`src/rtl/ika87ad_opfetch_if.sv`:
```
// ============================================================================
// Module   : ika87ad_opfetch_if
// Brief    : Fetch/decode handshake bundle between the IKA87AD opcode fetch
//            unit, the bus interface unit and the decoder/microsequencer.
// Revision : 1.0 - initial release
// ============================================================================
`default_nettype none

interface ika87ad_opfetch_if;
    logic       i_NEXT;
    logic       o_BUS_RD;
    logic       i_BUS_ACK;
    logic [7:0] i_BUS_DATA;
    logic       o_PC_INC;
    logic       o_M1;
    logic       i_INT_PEND;
    logic       i_INT_INHIBIT;
    logic       o_INT_ACK;
    logic [7:0] o_OPCODE;
    logic [2:0] o_OPCODE_PAGE;
    logic       o_DISPATCH;

    // master: the opcode fetch unit itself
    modport master (
        input  i_NEXT, i_BUS_ACK, i_BUS_DATA, i_INT_PEND, i_INT_INHIBIT,
        output o_BUS_RD, o_PC_INC, o_M1, o_INT_ACK, o_OPCODE, o_OPCODE_PAGE, o_DISPATCH
    );

    // slave: the surrounding bus unit / decoder / sequencer
    modport slave (
        output i_NEXT, i_BUS_ACK, i_BUS_DATA, i_INT_PEND, i_INT_INHIBIT,
        input  o_BUS_RD, o_PC_INC, o_M1, o_INT_ACK, o_OPCODE, o_OPCODE_PAGE, o_DISPATCH
    );
endinterface

`default_nettype wire

```
`src/rtl/ika87ad_opfetch.sv`:
```
// ============================================================================
// Module   : ika87ad_opfetch
// Brief    : Opcode fetch and prefix sequencer; folds prefix bytes into a
//            3-bit opcode page and injects HARDI at instruction boundaries
//            when built with IKA87AD_HARDI_INJECT_EN.
// Revision : 1.0 - initial release
// ============================================================================
`default_nettype none

module ika87ad_opfetch #(
    parameter logic [7:0] HARDI_OPCODE = 8'h73
) (
    input  wire logic           i_CLK,
    input  wire logic           i_RST,
    ika87ad_opfetch_if.master   fetch
);

    typedef enum logic [2:0] {
        ST_RESET = 3'd0,
        ST_OP1   = 3'd1,
        ST_OP2   = 3'd2,
        ST_DISP  = 3'd3,
        ST_WAIT  = 3'd4
    } state_t;

    state_t     state_q, state_d;
    logic [7:0] opcode_q, opcode_d;
    logic [2:0] page_q, page_d;
    logic [2:0] pfx_page_q, pfx_page_d;

    logic       w_bus_rd;
    logic       w_m1;
    logic       w_dispatch;
    logic       w_boundary;
    logic       w_inject;
    logic       w_pfx_hit;
    logic [2:0] w_pfx_page;

    always_comb begin
        w_pfx_hit  = 1'b1;
        w_pfx_page = 3'd0;
        case (fetch.i_BUS_DATA)
            8'h48:   w_pfx_page = 3'd1;
            8'h60:   w_pfx_page = 3'd2;
            8'h64:   w_pfx_page = 3'd3;
            8'h70:   w_pfx_page = 3'd4;
            8'h74:   w_pfx_page = 3'd5;
            default: w_pfx_hit  = 1'b0;
        endcase
    end

`ifdef IKA87AD_HARDI_INJECT_EN
    assign w_inject = fetch.i_INT_PEND & ~fetch.i_INT_INHIBIT;
`else
    logic w_unused_int;
    assign w_unused_int = fetch.i_INT_PEND ^ fetch.i_INT_INHIBIT;
    assign w_inject     = 1'b0;
`endif

    always_comb begin
        state_d    = state_q;
        opcode_d   = opcode_q;
        page_d     = page_q;
        pfx_page_d = pfx_page_q;
        w_bus_rd   = 1'b0;
        w_m1       = 1'b0;
        w_dispatch = 1'b0;
        w_boundary = 1'b0;

        case (state_q)
            ST_RESET: state_d = ST_OP1;
            ST_OP1: begin
                w_bus_rd = 1'b1;
                w_m1     = 1'b1;
                if (fetch.i_BUS_ACK) begin
                    if (w_pfx_hit) begin
                        pfx_page_d = w_pfx_page;
                        state_d    = ST_OP2;
                    end else begin
                        opcode_d = fetch.i_BUS_DATA;
                        page_d   = 3'd0;
                        state_d  = ST_DISP;
                    end
                end
            end
            ST_OP2: begin
                // Second byte is always the opcode, even if it looks like a prefix
                w_bus_rd = 1'b1;
                if (fetch.i_BUS_ACK) begin
                    opcode_d = fetch.i_BUS_DATA;
                    page_d   = pfx_page_q;
                    state_d  = ST_DISP;
                end
            end
            ST_DISP: begin
                w_dispatch = 1'b1;
                if (fetch.i_NEXT) w_boundary = 1'b1;
                else              state_d    = ST_WAIT;
            end
            ST_WAIT: begin
                if (fetch.i_NEXT) w_boundary = 1'b1;
            end
            default: state_d = ST_RESET;
        endcase

        if (w_boundary) begin
            if (w_inject) begin
                opcode_d = HARDI_OPCODE;
                page_d   = 3'd0;
                state_d  = ST_DISP;
            end else begin
                state_d  = ST_OP1;
            end
        end
    end

    always_ff @(posedge i_CLK) begin
        if (i_RST) begin
            state_q    <= ST_RESET;
            opcode_q   <= 8'h00;
            page_q     <= 3'd0;
            pfx_page_q <= 3'd0;
        end else begin
            state_q    <= state_d;
            opcode_q   <= opcode_d;
            page_q     <= page_d;
            pfx_page_q <= pfx_page_d;
        end
    end

`ifdef IKA87AD_HARDI_INJECT_EN
    logic int_ack_q, int_ack_d;

    always_comb begin
        int_ack_d = w_boundary & w_inject;
    end

    always_ff @(posedge i_CLK) begin
        if (i_RST) int_ack_q <= 1'b0;
        else       int_ack_q <= int_ack_d;
    end

    assign fetch.o_INT_ACK = int_ack_q & ~i_RST;
`else
    assign fetch.o_INT_ACK = 1'b0;
`endif

    // Reset masks all strobes so a byte acked during reset leaves no trace
    assign fetch.o_BUS_RD      = w_bus_rd & ~i_RST;
    assign fetch.o_M1          = w_m1 & ~i_RST;
    assign fetch.o_PC_INC      = w_bus_rd & fetch.i_BUS_ACK & ~i_RST;
    assign fetch.o_DISPATCH    = w_dispatch & ~i_RST;
    assign fetch.o_OPCODE      = opcode_q;
    assign fetch.o_OPCODE_PAGE = page_q;

endmodule

`default_nettype wire

```
`src/flat_wrapper.sv`:
```
// flat-port wrapper written by rule: the top's interface ports become plain ports
module ika87ad_opfetch_flat 
#(
    parameter logic [7:0] HARDI_OPCODE = 8'h73
)
  (i_CLK, i_RST, fetch_i_NEXT, fetch_i_BUS_ACK, fetch_i_BUS_DATA, fetch_i_INT_PEND, fetch_i_INT_INHIBIT, fetch_o_BUS_RD, fetch_o_PC_INC, fetch_o_M1, fetch_o_INT_ACK, fetch_o_OPCODE, fetch_o_OPCODE_PAGE, fetch_o_DISPATCH);
  ika87ad_opfetch_if fetch_i ();
  input  wire logic i_CLK;
  input  wire logic i_RST;
  input wire logic [$bits(fetch_i.i_NEXT)-1:0] fetch_i_NEXT;
  input wire logic [$bits(fetch_i.i_BUS_ACK)-1:0] fetch_i_BUS_ACK;
  input wire logic [$bits(fetch_i.i_BUS_DATA)-1:0] fetch_i_BUS_DATA;
  input wire logic [$bits(fetch_i.i_INT_PEND)-1:0] fetch_i_INT_PEND;
  input wire logic [$bits(fetch_i.i_INT_INHIBIT)-1:0] fetch_i_INT_INHIBIT;
  output wire logic [$bits(fetch_i.o_BUS_RD)-1:0] fetch_o_BUS_RD;
  output wire logic [$bits(fetch_i.o_PC_INC)-1:0] fetch_o_PC_INC;
  output wire logic [$bits(fetch_i.o_M1)-1:0] fetch_o_M1;
  output wire logic [$bits(fetch_i.o_INT_ACK)-1:0] fetch_o_INT_ACK;
  output wire logic [$bits(fetch_i.o_OPCODE)-1:0] fetch_o_OPCODE;
  output wire logic [$bits(fetch_i.o_OPCODE_PAGE)-1:0] fetch_o_OPCODE_PAGE;
  output wire logic [$bits(fetch_i.o_DISPATCH)-1:0] fetch_o_DISPATCH;
  assign fetch_i.i_NEXT = fetch_i_NEXT;
  assign fetch_i.i_BUS_ACK = fetch_i_BUS_ACK;
  assign fetch_i.i_BUS_DATA = fetch_i_BUS_DATA;
  assign fetch_i.i_INT_PEND = fetch_i_INT_PEND;
  assign fetch_i.i_INT_INHIBIT = fetch_i_INT_INHIBIT;
  assign fetch_o_BUS_RD = fetch_i.o_BUS_RD;
  assign fetch_o_PC_INC = fetch_i.o_PC_INC;
  assign fetch_o_M1 = fetch_i.o_M1;
  assign fetch_o_INT_ACK = fetch_i.o_INT_ACK;
  assign fetch_o_OPCODE = fetch_i.o_OPCODE;
  assign fetch_o_OPCODE_PAGE = fetch_i.o_OPCODE_PAGE;
  assign fetch_o_DISPATCH = fetch_i.o_DISPATCH;
  ika87ad_opfetch #(.HARDI_OPCODE(HARDI_OPCODE)) u_core (.i_CLK(i_CLK), .i_RST(i_RST), .fetch(fetch_i));
endmodule
```
`config.mk`:
```
export PLATFORM = ihp-sg13g2
export DESIGN_NAME = ika87ad_opfetch_flat
export DESIGN_NICKNAME = d
export VERILOG_FILES = /design/src/rtl/ika87ad_opfetch_if.sv /design/src/rtl/ika87ad_opfetch.sv /design/src/flat_wrapper.sv
export SDC_FILE = /design/constraint.sdc
export NUM_CORES = 1
export LEC_CHECK = 0
export BUFFER_PORTS_ARGS = -buffer_cell sg13g2_buf_2
export CAP_MARGIN = 20
export CORE_MARGIN = 17
export CORE_UTILIZATION = 38
export CTS_CLUSTER_SIZE = 5
export DETAILED_ROUTE_END_ITERATION = 8
export GPL_ROUTABILITY_DRIVEN = 1
export SLEW_MARGIN = 25
export SYNTH_ARGS = -nofsm -noshare
export SYNTH_HDL_FRONTEND = slang
export SYNTH_SLANG_ARGS = --single-unit
```
`constraint.sdc`:
```
create_clock -name i_CLK -period 1.3 [get_ports i_CLK]
set_input_delay 0.26 -clock i_CLK [delete_from_list [all_inputs] [get_ports i_CLK]]
set_output_delay 0.26 -clock i_CLK [all_outputs]
set_load 0.02 [all_outputs]
```
# After elaboration in Yosys (flattened, before gate mapping)
# Index checks and enable logic that the tools add are counted.
# W data, S select, Z words.
op_classes:
  n_eq_ne: 17
  n_mux: 21
  bitwise_logic: 7
  reduce_logical: 10
ops:
  columns: ["operator", "count"]
  rows:
  - ["$eq A8 B7 Y1 const B", 5]
  - ["$pmux W3 S5", 2]
  - ["$mux W8", 3]
  - ["$mux W3", 6]
  - ["$pmux W8 S2", 1]
  - ["$reduce_and A4 Y1", 3]
  - ["$ne A3 B2 Y1 const B", 3]
  - ["$mux W1", 8]
  - ["$ne A2 B2 Y1 const B", 4]
  - ["$eq A3 B2 Y1 const B", 2]
  - ["$pmux W3 S2", 1]
  - ["$reduce_or A2 Y1", 3]
  - ["$and A1 B1 Y1", 5]
  - ["$reduce_or A5 Y1", 1]
  - ["$eq A3 B1 Y1 const B", 1]
  - ["$eq A3 B3 Y1 const B", 1]
  - ["$logic_not A3 Y1", 1]
  - ["$reduce_and A3 Y1", 1]
  - ["$ne A2 B1 Y1 const B", 1]
  - ["$not A1 Y1", 2]
  - ["$reduce_bool A2 Y1", 1]
totals:
  inputBits: 14
  elab_cells: 60
  register_bits: 17
  output_inout_bits: 16

# Depth between registers and ports, before layout
# Gate-level depths: netlist of the first run.
depth:
  ltp_word: 7
  depth_mapped: 6
  mapped_depth_nobuf: 5

# Worst setup path before layout of the first run
# OpenSTA, ideal clock, no wires.
synth_path:
  path_kind: "input to output"
  startpoint: "input i_RST"
  endpoint: "output fetch_o_PC_INC"
  path_slack_ns: 0.138
  t_required_ns: 1.040
  n_path_buf: 1
  arrival_ns: 0.902
  stages: 4
  path_cell_list: "buf_2 > or2_1 > a21oi_1 > and2_1"
synth_via:
  elab_chain_cells: 2
synth_lines:
  columns: ["item", "line", "rtl"]
  rows:
  - ["start: declaration", "flat_wrapper.sv:9", "input wire logic i_RST;"]
  - ["$not A1 Y1", "ika87ad_opfetch.sv:151", "assign fetch.o_PC_INC = w_bus_rd & fetch.i_BUS_ACK & ~i_RST;"]
  - ["$and A1 B1 Y1", "ika87ad_opfetch.sv:151", null]
  - ["end: declaration", "flat_wrapper.sv:16", "output wire logic [$bits(fetch_i.o_PC_INC)-1:0] fetch_o_PC_INC;"]
# No other way between the ends.

# Worst setup path in the final report of the first run
layout_path:
  startpoint: "register u_core.state_q[2]"
  endpoint: "output fetch_o_PC_INC"
layout_via:
  elab_chain_cells: 5
  elab_cells_between_ends: 6
  classes_between: "eq/ne (2); mux (1); bitwise (2); reduce/logical (1)"
layout_lines:
  columns: ["item", "line", "rtl"]
  rows:
  - ["start: declaration", "ika87ad_opfetch.sv:26", "state_t state_q, state_d;"]
  - ["start signal: assignment", "ika87ad_opfetch.sv:124", "state_q <= state_d;"]
  - ["$eq A3 B1 Y1 or $eq A3 B2 Y1 (tied branches)", "ika87ad_opfetch.sv:70", "case (state_q)"]
  - ["$reduce_or A2 Y1 (no source line) *", null, null]
  - ["$mux W1 *", "ika87ad_opfetch.sv:70", null]
  - ["$and A1 B1 Y1 * (2 in a row)", "ika87ad_opfetch.sv:151", null]
# Mark *: on every way between the ends. The rest lies on a longest branch, timed or not.

==> run summary, run 1 <==
Placed Area -> 2300 sq um
total CTS buffers -> 5
cell family with most CP delay -> simple AND/OR/NAND/NOR gates
first-pass GRT wire length -> 6980 um
synthesized instance count -> 140
Max Fclk -> 827 MHz
final core occ -> 0.498
Fin Setup TNS -> 0 ps
DR pass1 iterations -> 4
Distinct cells, synth -> 27
Simple-Gate Fraction of Synth Area -> 0.391
chip width -> 105 um
Lkg Pwr -> 0.153 uW
WP data arrival -> 950 ps
Vias -> 1,055
vias per inst -> 5.47
Slew @ Worst Pin -> 217 ps
clk slew on worst S/H paths -> 40 ps
DIE HEIGHT -> 105 um
pwr/cell area -> 492 nW/um^2
initial antenna violation count -> 0
DRT iter0 DRCs -> 87
critical path capture point type -> primary output
Well Taps -> 0
Top Ports -> 30
largest family of logic cells by synthesized area -> simple AND/OR/NAND/NOR gates
xor and xnor fraction of the mapped netlist area -> 0
GRT overflow -> 0
Min-Delay Startpoint -> fetch_i_NEXT
Initial Utilization -> 0.401
vias in the first global route -> 1,121
reg2reg start -> u_core.state_q[1]
antenna viol nets, final -> 0
post-synth top area cell -> dfrbpq_1
Worst Setup SP -> u_core.state_q[2]
GR Util All Layers -> 0.0578
H-tree levels -> 2
core box area -> 4830 sq um
# port buffers -> 26
max-slew violation count -> 0
final WL -> 4160 um
DR WL/cell -> 21.6 um
status -> finished, final reports clean
synth cell count leaders -> 19 x nand3_1, 18 x nand2_1, 17 x dfrbpq_1
compound-gate portion of the synthesized area -> 0.136
routability cong. -> 0.487
remaining routing DRC violations -> 0
row cnt -> 18
post-synthesis sequential area ratio -> 0.430
die area -> 11,100 sq um
DRT Metal2 WL -> 2160 um
top-area cell type share of the netlist area -> 0.430
Area Overhead vs Synth -> 24.2%
min Tclk post-route -> 1210 ps
CTS tree -> done
Startpoint Class -> flip-flop
routed wl Metal4 -> 110 um
maximum vdd drop -> 0.00444 V
Mapped Area -> 1940 sq um
YS warnings -> 1
Reg2Reg Setup Slack -> 260 ps
# diodes -> 0
multiplexer share of the synthesized area -> 0
Post-DP HPWL -> 3330 um
layout cell share with drive strength beyond 1 -> 0.207
register bit count reported by yosys -> 17
fin nets -> 206
largest net degree at the start of global routing -> 9
total power -> 1180 uW
clock buffer depth -> 2
RSZ-0062 raised after global routing -> no
hold violation count in the final report -> 0
syn_area_per_cell -> 13.8 sq um
Synth Flop Type -> dfrbpq_1
Root Driver -> buf_4
Critical Path Max Stage Delay -> 220 ps
Crit path buffers/inverters -> 1
clk_skew -> 2.99 ps
Clock Latency Late Sink -> 180 ps
max-fanout violation count -> 0
final design instance area without fill -> 2410 sq um
Slowest-stage cell, CP -> dfrbpq_1
Slew HR -> 0.913
Setup Buffers After CTS -> 0
final setup vio count -> 0
Max Cap Viol -> 0
Tcrit/Tclk final -> 0.930
critical path data required time -> 1040 ps
HP Class -> input pin to flip-flop
critical-path cell list -> or2_1, a21oi_1, and2_1, buf_2
Metal3 WL -> 1890 um
Clock Sinks -> 17
crit-path max FO -> 6
largest cells by area after synthesis -> dfrbpq_1 43%, nand3_1 8.9%, nand2_1 6.7%
most frequent cell after synthesis -> nand3_1
Setup Crit Path Kind -> flip-flop to primary output
sequential cells by signal (all words and copies together) (netlist names):
name and count:
u_core.fetch.o_OPCODE 8, u_core.pfx_page_q 3, u_core.state_q 3, u_core.fetch.o_OPCODE_PAGE 3
area by class of cell:
type / count / area (sq um)
tie: 18 / 131
timing repair buffer: 35 / 301
inverter: 3 / 16.3
fill: 334 / 2430
sequential: 17 / 836
clock buffer: 5 / 72.6
clock inverter: 3 / 16.3
multi-input combinational: 112 / 1030
metrics by stage:
step                setup slack [ps]  hold slack [ps]  std cells
floorplan                        138              263        156
global placement                 131              274        185
CTS                             42.9              204        193
detailed placement               113              276        185
finish                          91.4              214        193
global route                    2.69              205        193
power breakdown:
group | switching [uW] | internal [uW]
clock | 129 | 148
sequential | 13.6 | 736
combinational | 93.2 | 63.2
final timing paths:
| kind | end | cells past startpoint |
|---|---|---|
| worst max-delay path | fetch_o_PC_INC | 4 |
| worst min-delay path | u_core.state_q[2] | 2 |
| worst min register to register | u_core.fetch.o_OPCODE_PAGE[2] | 2 |
| worst max register to register | u_core.fetch.o_OPCODE[3] | 6 |
routing by layer:
| layer | track usage | vias to the layer above | part of all wire |
|---|---|---|---|
| Metal1 | - | 579 | - |
| Metal2 | 0.152 | 459 | 0.52 |
| Metal3 | 0.0875 | 17 | 0.45 |
| Metal4 | 0 | 0 | 0.026 |
| Metal5 | 0 | - | 0 |
cell families (layout without fill, tap and decap cells):
logic type | after synthesis | count (layout)
AO/OA/AOI/OAI | 28 | 28
buffers and inverters | 9 | 46
flip-flops | 17 | 17
other | 2 | 18
AND/OR/NAND/NOR | 84 | 84
layout by cell type (no fill, tap or decap):
cell	synthesis	final
buf_2	1	26
nand3_1	19	19
nand2_1	18	18
tiehi	1	17
dfrbpq_1	17	15
a21oi_1	14	14
o21ai_1	12	12
nor2_1	9	9
nor2b_1	9	9
buf_1	4	9
nand2b_1	10	8
inv_1	3	6
nor3_1	5	5
buf_4	1	5
nand2b_2	1	3
and2_1	3	3
or2_1	2	2
nor4_1	2	2
dfrbpq_2	0	2
nor4_2	1	1
a21o_1	1	1
a21oi_2	1	1
nor2b_2	1	1
nand4_1	1	1
and4_1	1	1
or4_1	1	1
nor3_2	1	1
tielo	1	1
repair_timing:
action | 4_1_cts | 5_1_grt
resized for setup | 0 | 4
endpoints found under the setup margin | 0 | 1
hold buffers | 0 | 0
Note: power is estimated with default switching activity, not from simulation.
==> run 2, diff against run 1 <==
CORE_UTILIZATION = 30   (was 38)
==> run 2 against run 1 <==
Against the previous run: utilization fell by 9.9 points; sequential share of layout area down 0.12 points; register-to-register slack hardly changed; maximum frequency fell by 0.50%; clock power fell by 2%; die area is 18% higher; worst setup slack got worse by 6.0 ps; cell count is the same; critical path type unchanged; largest power group unchanged.
==> run summary, run 2 (synthesized netlist as in run 1, its figures left out) <==
RSZ-0062 raised after global routing -> no
critical path capture point type -> primary output
Slew HR -> 0.911 (-0.00287)
DRT iter0 DRCs -> 37 (-57%)
Well Taps -> 0 (unchanged)
Startpoint Class -> flip-flop
Fin Setup TNS -> 0 ps (unchanged)
DR WL/cell -> 20.0 um (-7.4%)
most frequent cells in the layout -> 26 x buf_2, 19 x nand3_1, 18 x nand2_1
vias per inst -> 5.18 (-5.2%)
Max Fclk -> 823 MHz (-0.50%)
fin nets -> 206 (unchanged)
# port buffers -> 26 (unchanged)
Worst Setup SP -> u_core.state_q[1]
Placed Area -> 2300 sq um (unchanged)
Post-DP HPWL -> 3150 um (-5.5%)
clk_skew -> 2.25 ps (-0.743 ps)
Setup Crit Path Kind -> flip-flop to primary output
DIE HEIGHT -> 114 um (+8.5%)
H-tree levels -> 2 (unchanged)
remaining routing DRC violations -> 0 (unchanged)
GR Util All Layers -> 0.0439 (-0.0139)
Max Cap Viol -> 0 (unchanged)
status -> finished, final reports clean
fillers -> 414 (+24%)
row cnt -> 20 (+2)
maximum vdd drop -> 0.00274 V (-38%)
Top Ports -> 30 (unchanged)
Worst Reg2Reg Path Length in Cells -> 6 (unchanged)
WHS Path Cells -> 2 (unchanged)
HP Class -> input pin to flip-flop
die area -> 13,100 sq um (+18%)
routability cong. -> 0.467 (-4.2%)
clk slew on worst S/H paths -> 40 ps (about the same)
reg2reg start -> u_core.state_q[1]
Initial Utilization -> 0.322 (-0.0792)
min Tclk post-route -> 1210 ps (+6.03 ps)
critical path data required time -> 1040 ps (about the same)
Vias -> 1,000 (-5.2%)
crit-path max FO -> 7 (+1)
initial antenna violation count -> 0 (unchanged)
first-pass GRT wire length -> 6110 um (-12%)
Lkg Pwr -> 0.229 uW (+50%)
Reg2Reg Setup Slack -> 250 ps (about the same)
Slew @ Worst Pin -> 224 ps (+7.18 ps)
crit path to -> fetch_o_PC_INC
CTS tree -> done
Area Overhead vs Synth -> 24.1% (about the same)
largest net degree at the start of global routing -> 9 (unchanged)
final design instance area without fill -> 2400 sq um (about the same)
max-fanout violation count -> 0 (unchanged)
commonest non-fill, non-tap cell in the layout -> buf_2
max-slew violation count -> 0 (unchanged)
# diodes -> 0 (unchanged)
pwr/cell area -> 488 nW/um^2 (-0.76%)
DR pass1 iterations -> 4 (unchanged)
core box area -> 6020 sq um (+25%)
Clock Sinks -> 17 (unchanged)
Tcrit/Tclk final -> 0.934 (+0.00464)
Critical R2R Capture -> u_core.fetch.o_OPCODE[3]
Clock Latency Late Sink -> 190 ps (about the same)
hold violation count in the final report -> 0 (unchanged)
layout cell share with drive strength beyond 1 -> 0.202 (-0.00518)
WP data arrival -> 950 ps (about the same)
final setup vio count -> 0 (unchanged)
vias in the first global route -> 1,071 (-4.5%)
total CTS buffers -> 5 (unchanged)
antenna viol nets, final -> 0 (unchanged)
Largest register FFs -> 8 (unchanged)
clock buffer depth -> 2 (unchanged)
final WL -> 3850 um (-7.4%)
chip width -> 114 um (+8.5%)
Setup Buffers After CTS -> 0 (unchanged)
Root Driver -> buf_4
GRT overflow -> 0 (unchanged)
## run 2: changes by cell type in the layout (fill, tap and decap cells not counted)
cell and delta:
and2_2 +1, dfrbpq_1 +2, dfrbpq_2 -2, and2_1 -1
## run 2: worst min path at each step
stage / start / endpoint / slack, ps
CTS: fetch_i_NEXT / u_core.state_q[2] / 210
detailed placement: u_core.pfx_page_q[1] / u_core.fetch.o_OPCODE_PAGE[1] / 280
finish: fetch_i_NEXT / u_core.state_q[2] / 210
global placement: u_core.pfx_page_q[2] / u_core.fetch.o_OPCODE_PAGE[2] / 280
global route: fetch_i_NEXT / u_core.state_q[2] / 210
floorplan: u_core.pfx_page_q[2] / u_core.fetch.o_OPCODE_PAGE[2] / 260
## run 2: worst max-delay path: stages, from the launching register on
cell and delay, ps:
dfrbpq_1 230, nand2b_2 170, a21oi_1 120, and2_2 150
buf_2 100
## run 2: timing repair
action,in CTS,in global routing
hold buffers,0,0
resized for setup,0,3
setup endpoints to repair,0,1
## run 2: final cells by class
type,instances,area [sq um],area share
flip-flops and latches,17,833,0.346
inverters,3,16.3,0.00679
clock inverters,3,16.3,0.00679
repair buffers,35,301,0.125
multi-input cells,112,1030,0.430
tie cells,18,131,0.0543
clock buffers,5,72.6,0.0302
## run 2: power breakdown
group	switching, uW	internal, uW
Clock	124	148
Sequential	13.2	735
Combinational	89.9	63.4
## run 2: through the flow
step	utilization	hold WS, ps	power [uW]	instances	setup slack, ps
final	0.399	212	1170	193	85.3
after global routing	0.399	209	1220	193	7.19
after CTS	0.397	208	1180	193	35.3
after detailed placement	0.382	278	908	185	130
after global placement	0.382	281	908	185	121
after floorplan	-	263	851	156	138
## run 2: layer usage
layer | up-vias | GRT usage | routed length [um] | share of wire
Metal2 | 408 | 0.105 | 2040 | 0.53
Metal3 | 10 | 0.0743 | 1770 | 0.46
Metal4 | 0 | 0 | 45 | 0.012
Metal5 | - | 0 | 0 | 0
Metal1 | 582 | - | - | -
==> run 3, diff against run 2 <==
RECOVER_POWER = 50   (was not set)
==> run 3 against run 2 <==
Against the previous run: combinational power fell by 3%; count of clock-buffer cells in the layout did not move; utilization fell by 0.45 points; largest power group unchanged.
==> run summary, run 3 (synthesized netlist as in run 1, its figures left out) <==
status -> finished, final reports clean
routability cong. -> 0.467 (unchanged)
DRT iter0 DRCs -> 30 (-19%)
DRT Metal2 WL -> 2040 um (about the same)
Reg power frac -> 0.640 (+0.002)
Slew HR -> 0.886 (-0.0248)
PnR worst setup slack -> 87.4 ps (+2.07 ps)
RSZ-0062 raised after global routing -> no
Root Driver -> buf_4
cts repair resizes -> 0 (unchanged)
row cnt -> 20 (unchanged)
Vias -> 1,010 (+1.0%)
final WL -> 3860 um (+0.16%)
vias per inst -> 5.23 (+1.0%)
H-tree levels -> 2 (unchanged)
WP data arrival -> 950 ps (about the same)
max-slew violation count -> 0 (unchanged)
crit-path max FO -> 7 (unchanged)
cell family with most CP delay -> simple AND/OR/NAND/NOR gates
Internal Power -> 942 uW (-0.44%)
first-pass GRT wire length -> 6110 um (unchanged)
hold violation count in the final report -> 0 (unchanged)
Largest register FFs -> 8 (unchanged)
core box area -> 6020 sq um (unchanged)
area of the multi-input gates -> 1030 sq um (-0.53%)
Setup Crit Path Kind -> flip-flop to primary output
largest net degree at the start of global routing -> 9 (unchanged)
remaining routing DRC violations -> 0 (unchanged)
pwr/cell area -> 492 nW/um^2 (+0.75%)
die area -> 13,100 sq um (unchanged)
Register Area -> 833 sq um (unchanged)
Finished Layout Cells -> 193 (unchanged)
HP Class -> input pin to flip-flop
Startpoint Class -> flip-flop
hold_buf cts -> 0 (unchanged)
vias in the first global route -> 1,071 (unchanged)
maximum vdd drop -> 0.00274 V (about the same)
total CTS buffers -> 5 (unchanged)
top routing layer in use -> Metal4
critical path capture point type -> primary output
critical path data required time -> 1040 ps (about the same)
Crit path buffers/inverters -> 1 (unchanged)
Fin Setup TNS -> 0 ps (unchanged)
Max Fclk -> 825 MHz (+0.17%)
Clock Latency Late Sink -> 190 ps (about the same)
Post-DP HPWL -> 3150 um (unchanged)
# diodes -> 0 (unchanged)
GR Util All Layers -> 0.0439 (unchanged)
final setup vio count -> 0 (unchanged)
Metal3 WL -> 1780 um (+0.45%)
total power -> 1170 uW (-0.39%)
sw frac -> 0.194 (+0.000388)
min Tclk post-route -> 1210 ps (-2.07 ps)
Top Ports -> 30 (unchanged)
max-fanout violation count -> 0 (unchanged)
Setup Buffers After CTS -> 0 (unchanged)
routed wl Metal4 -> 41 um (-8.9%)
chip width -> 114 um (unchanged)
Slew @ Worst Pin -> 286 ps (+62.2 ps)
CTS tree -> done
GRT overflow -> 0 (unchanged)
sw power -> 226 uW (-0.19%)
initial antenna violation count -> 0 (unchanged)
commonest non-fill, non-tap cell in the layout -> buf_1
critical-path cell list -> nand2b_2, a21oi_1, and2_2, buf_2
Critical Path Max Stage Delay -> 230 ps (about the same)
placed insts -> 185 (unchanged)
most frequent cells in the layout -> 21 x buf_1, 19 x nand3_1, 18 x nand2_1
Area Overhead vs Synth -> 22.7%
clock buffer depth -> 2 (unchanged)
Well Taps -> 0 (unchanged)
Tcrit/Tclk final -> 0.933 (-0.00159)
# port buffers -> 26 (unchanged)
Max Cap Viol -> 0 (unchanged)
layout cell share with drive strength beyond 1 -> 0.135 (-0.0674)
Initial Utilization -> 0.322 (unchanged)
DR WL/cell -> 20.0 um (+0.16%)
clk_skew -> 2.22 ps (-0.0247 ps)
fillers -> 415 (+0.24%)
fin nets -> 206 (unchanged)
share of total power in combinational logic -> 0.127 (-0.004)
antenna viol nets, final -> 0 (unchanged)
pre-CTS WS -> 130 ps (unchanged)
Clock power frac -> 0.233 (about the same)
DR pass1 iterations -> 4 (unchanged)
Lkg Pwr -> 0.230 uW (+0.19%)
clk slew on worst S/H paths -> 40 ps (about the same)
Clock Sinks -> 17 (unchanged)
DIE HEIGHT -> 114 um (unchanged)
Slowest-stage cell, CP -> dfrbpq_1
[run 3: cell types whose count changed in the layout (fill, tap and decap cells not counted)]
| cell | before | now |
|---|---|---|
| a21oi_2 | 1 | 0 |
| buf_2 | 26 | 14 |
| a21oi_1 | 14 | 15 |
| buf_1 | 9 | 21 |
[run 3: power groups by stage]
stage | clock (uW) | combinational (uW) | sequential, uW
after global placement | 0 | 153 | 756
after floorplan | 0 | 89.5 | 762
final | 272 | 149 | 748
after detailed placement | 0 | 152 | 756
after global routing | 304 | 165 | 750
after CTS | 282 | 153 | 748
[run 3: layout make-up]
cell class | count | area share
Multi-Input combinational cell | 112 | 0.433
Sequential cell | 17 | 0.350
Timing Repair Buffer | 35 | 0.118
Tie cell | 18 | 0.0550
Clock buffer | 5 | 0.0305
Clock inverter | 3 | 0.00687
Inverter | 3 | 0.00687
[run 3: worst register-to-register path: stages, from the launching register on]
cell and delay (ps):
dfrbpq_1 250, buf_1 150, buf_1 150, nand2b_1 100
a21oi_1 70, nor4_1 160, nor2_1 60
[run 3: final timing paths]
kind / start / end / slack (ps) / cells past startpoint
max: u_core.state_q[1] / fetch_o_PC_INC / 90 / 4
min reg2reg: u_core.pfx_page_q[0] / u_core.fetch.o_OPCODE_PAGE[0] / 290 / 2
max reg2reg: u_core.state_q[1] / u_core.fetch.o_OPCODE[3] / 250 / 6
min: fetch_i_NEXT / u_core.state_q[2] / 210 / 2
[run 3: stage by stage]
stage               hold slack, ps  instance area (sq um)   util
finish                         211                   2380  0.395
global route                   209                   2380  0.395
CTS                            208                   2390  0.397
detailed placement             278                   2300  0.382
global placement               281                   2300  0.382
floorplan                      263                   2050      -
[run 3: layer usage]
metal | vias to the layer above | track usage
Metal1 | 582 | -
Metal2 | 420 | 0.105
Metal3 | 8 | 0.0743
Metal4 | 0 | 0
Metal5 | - | 0
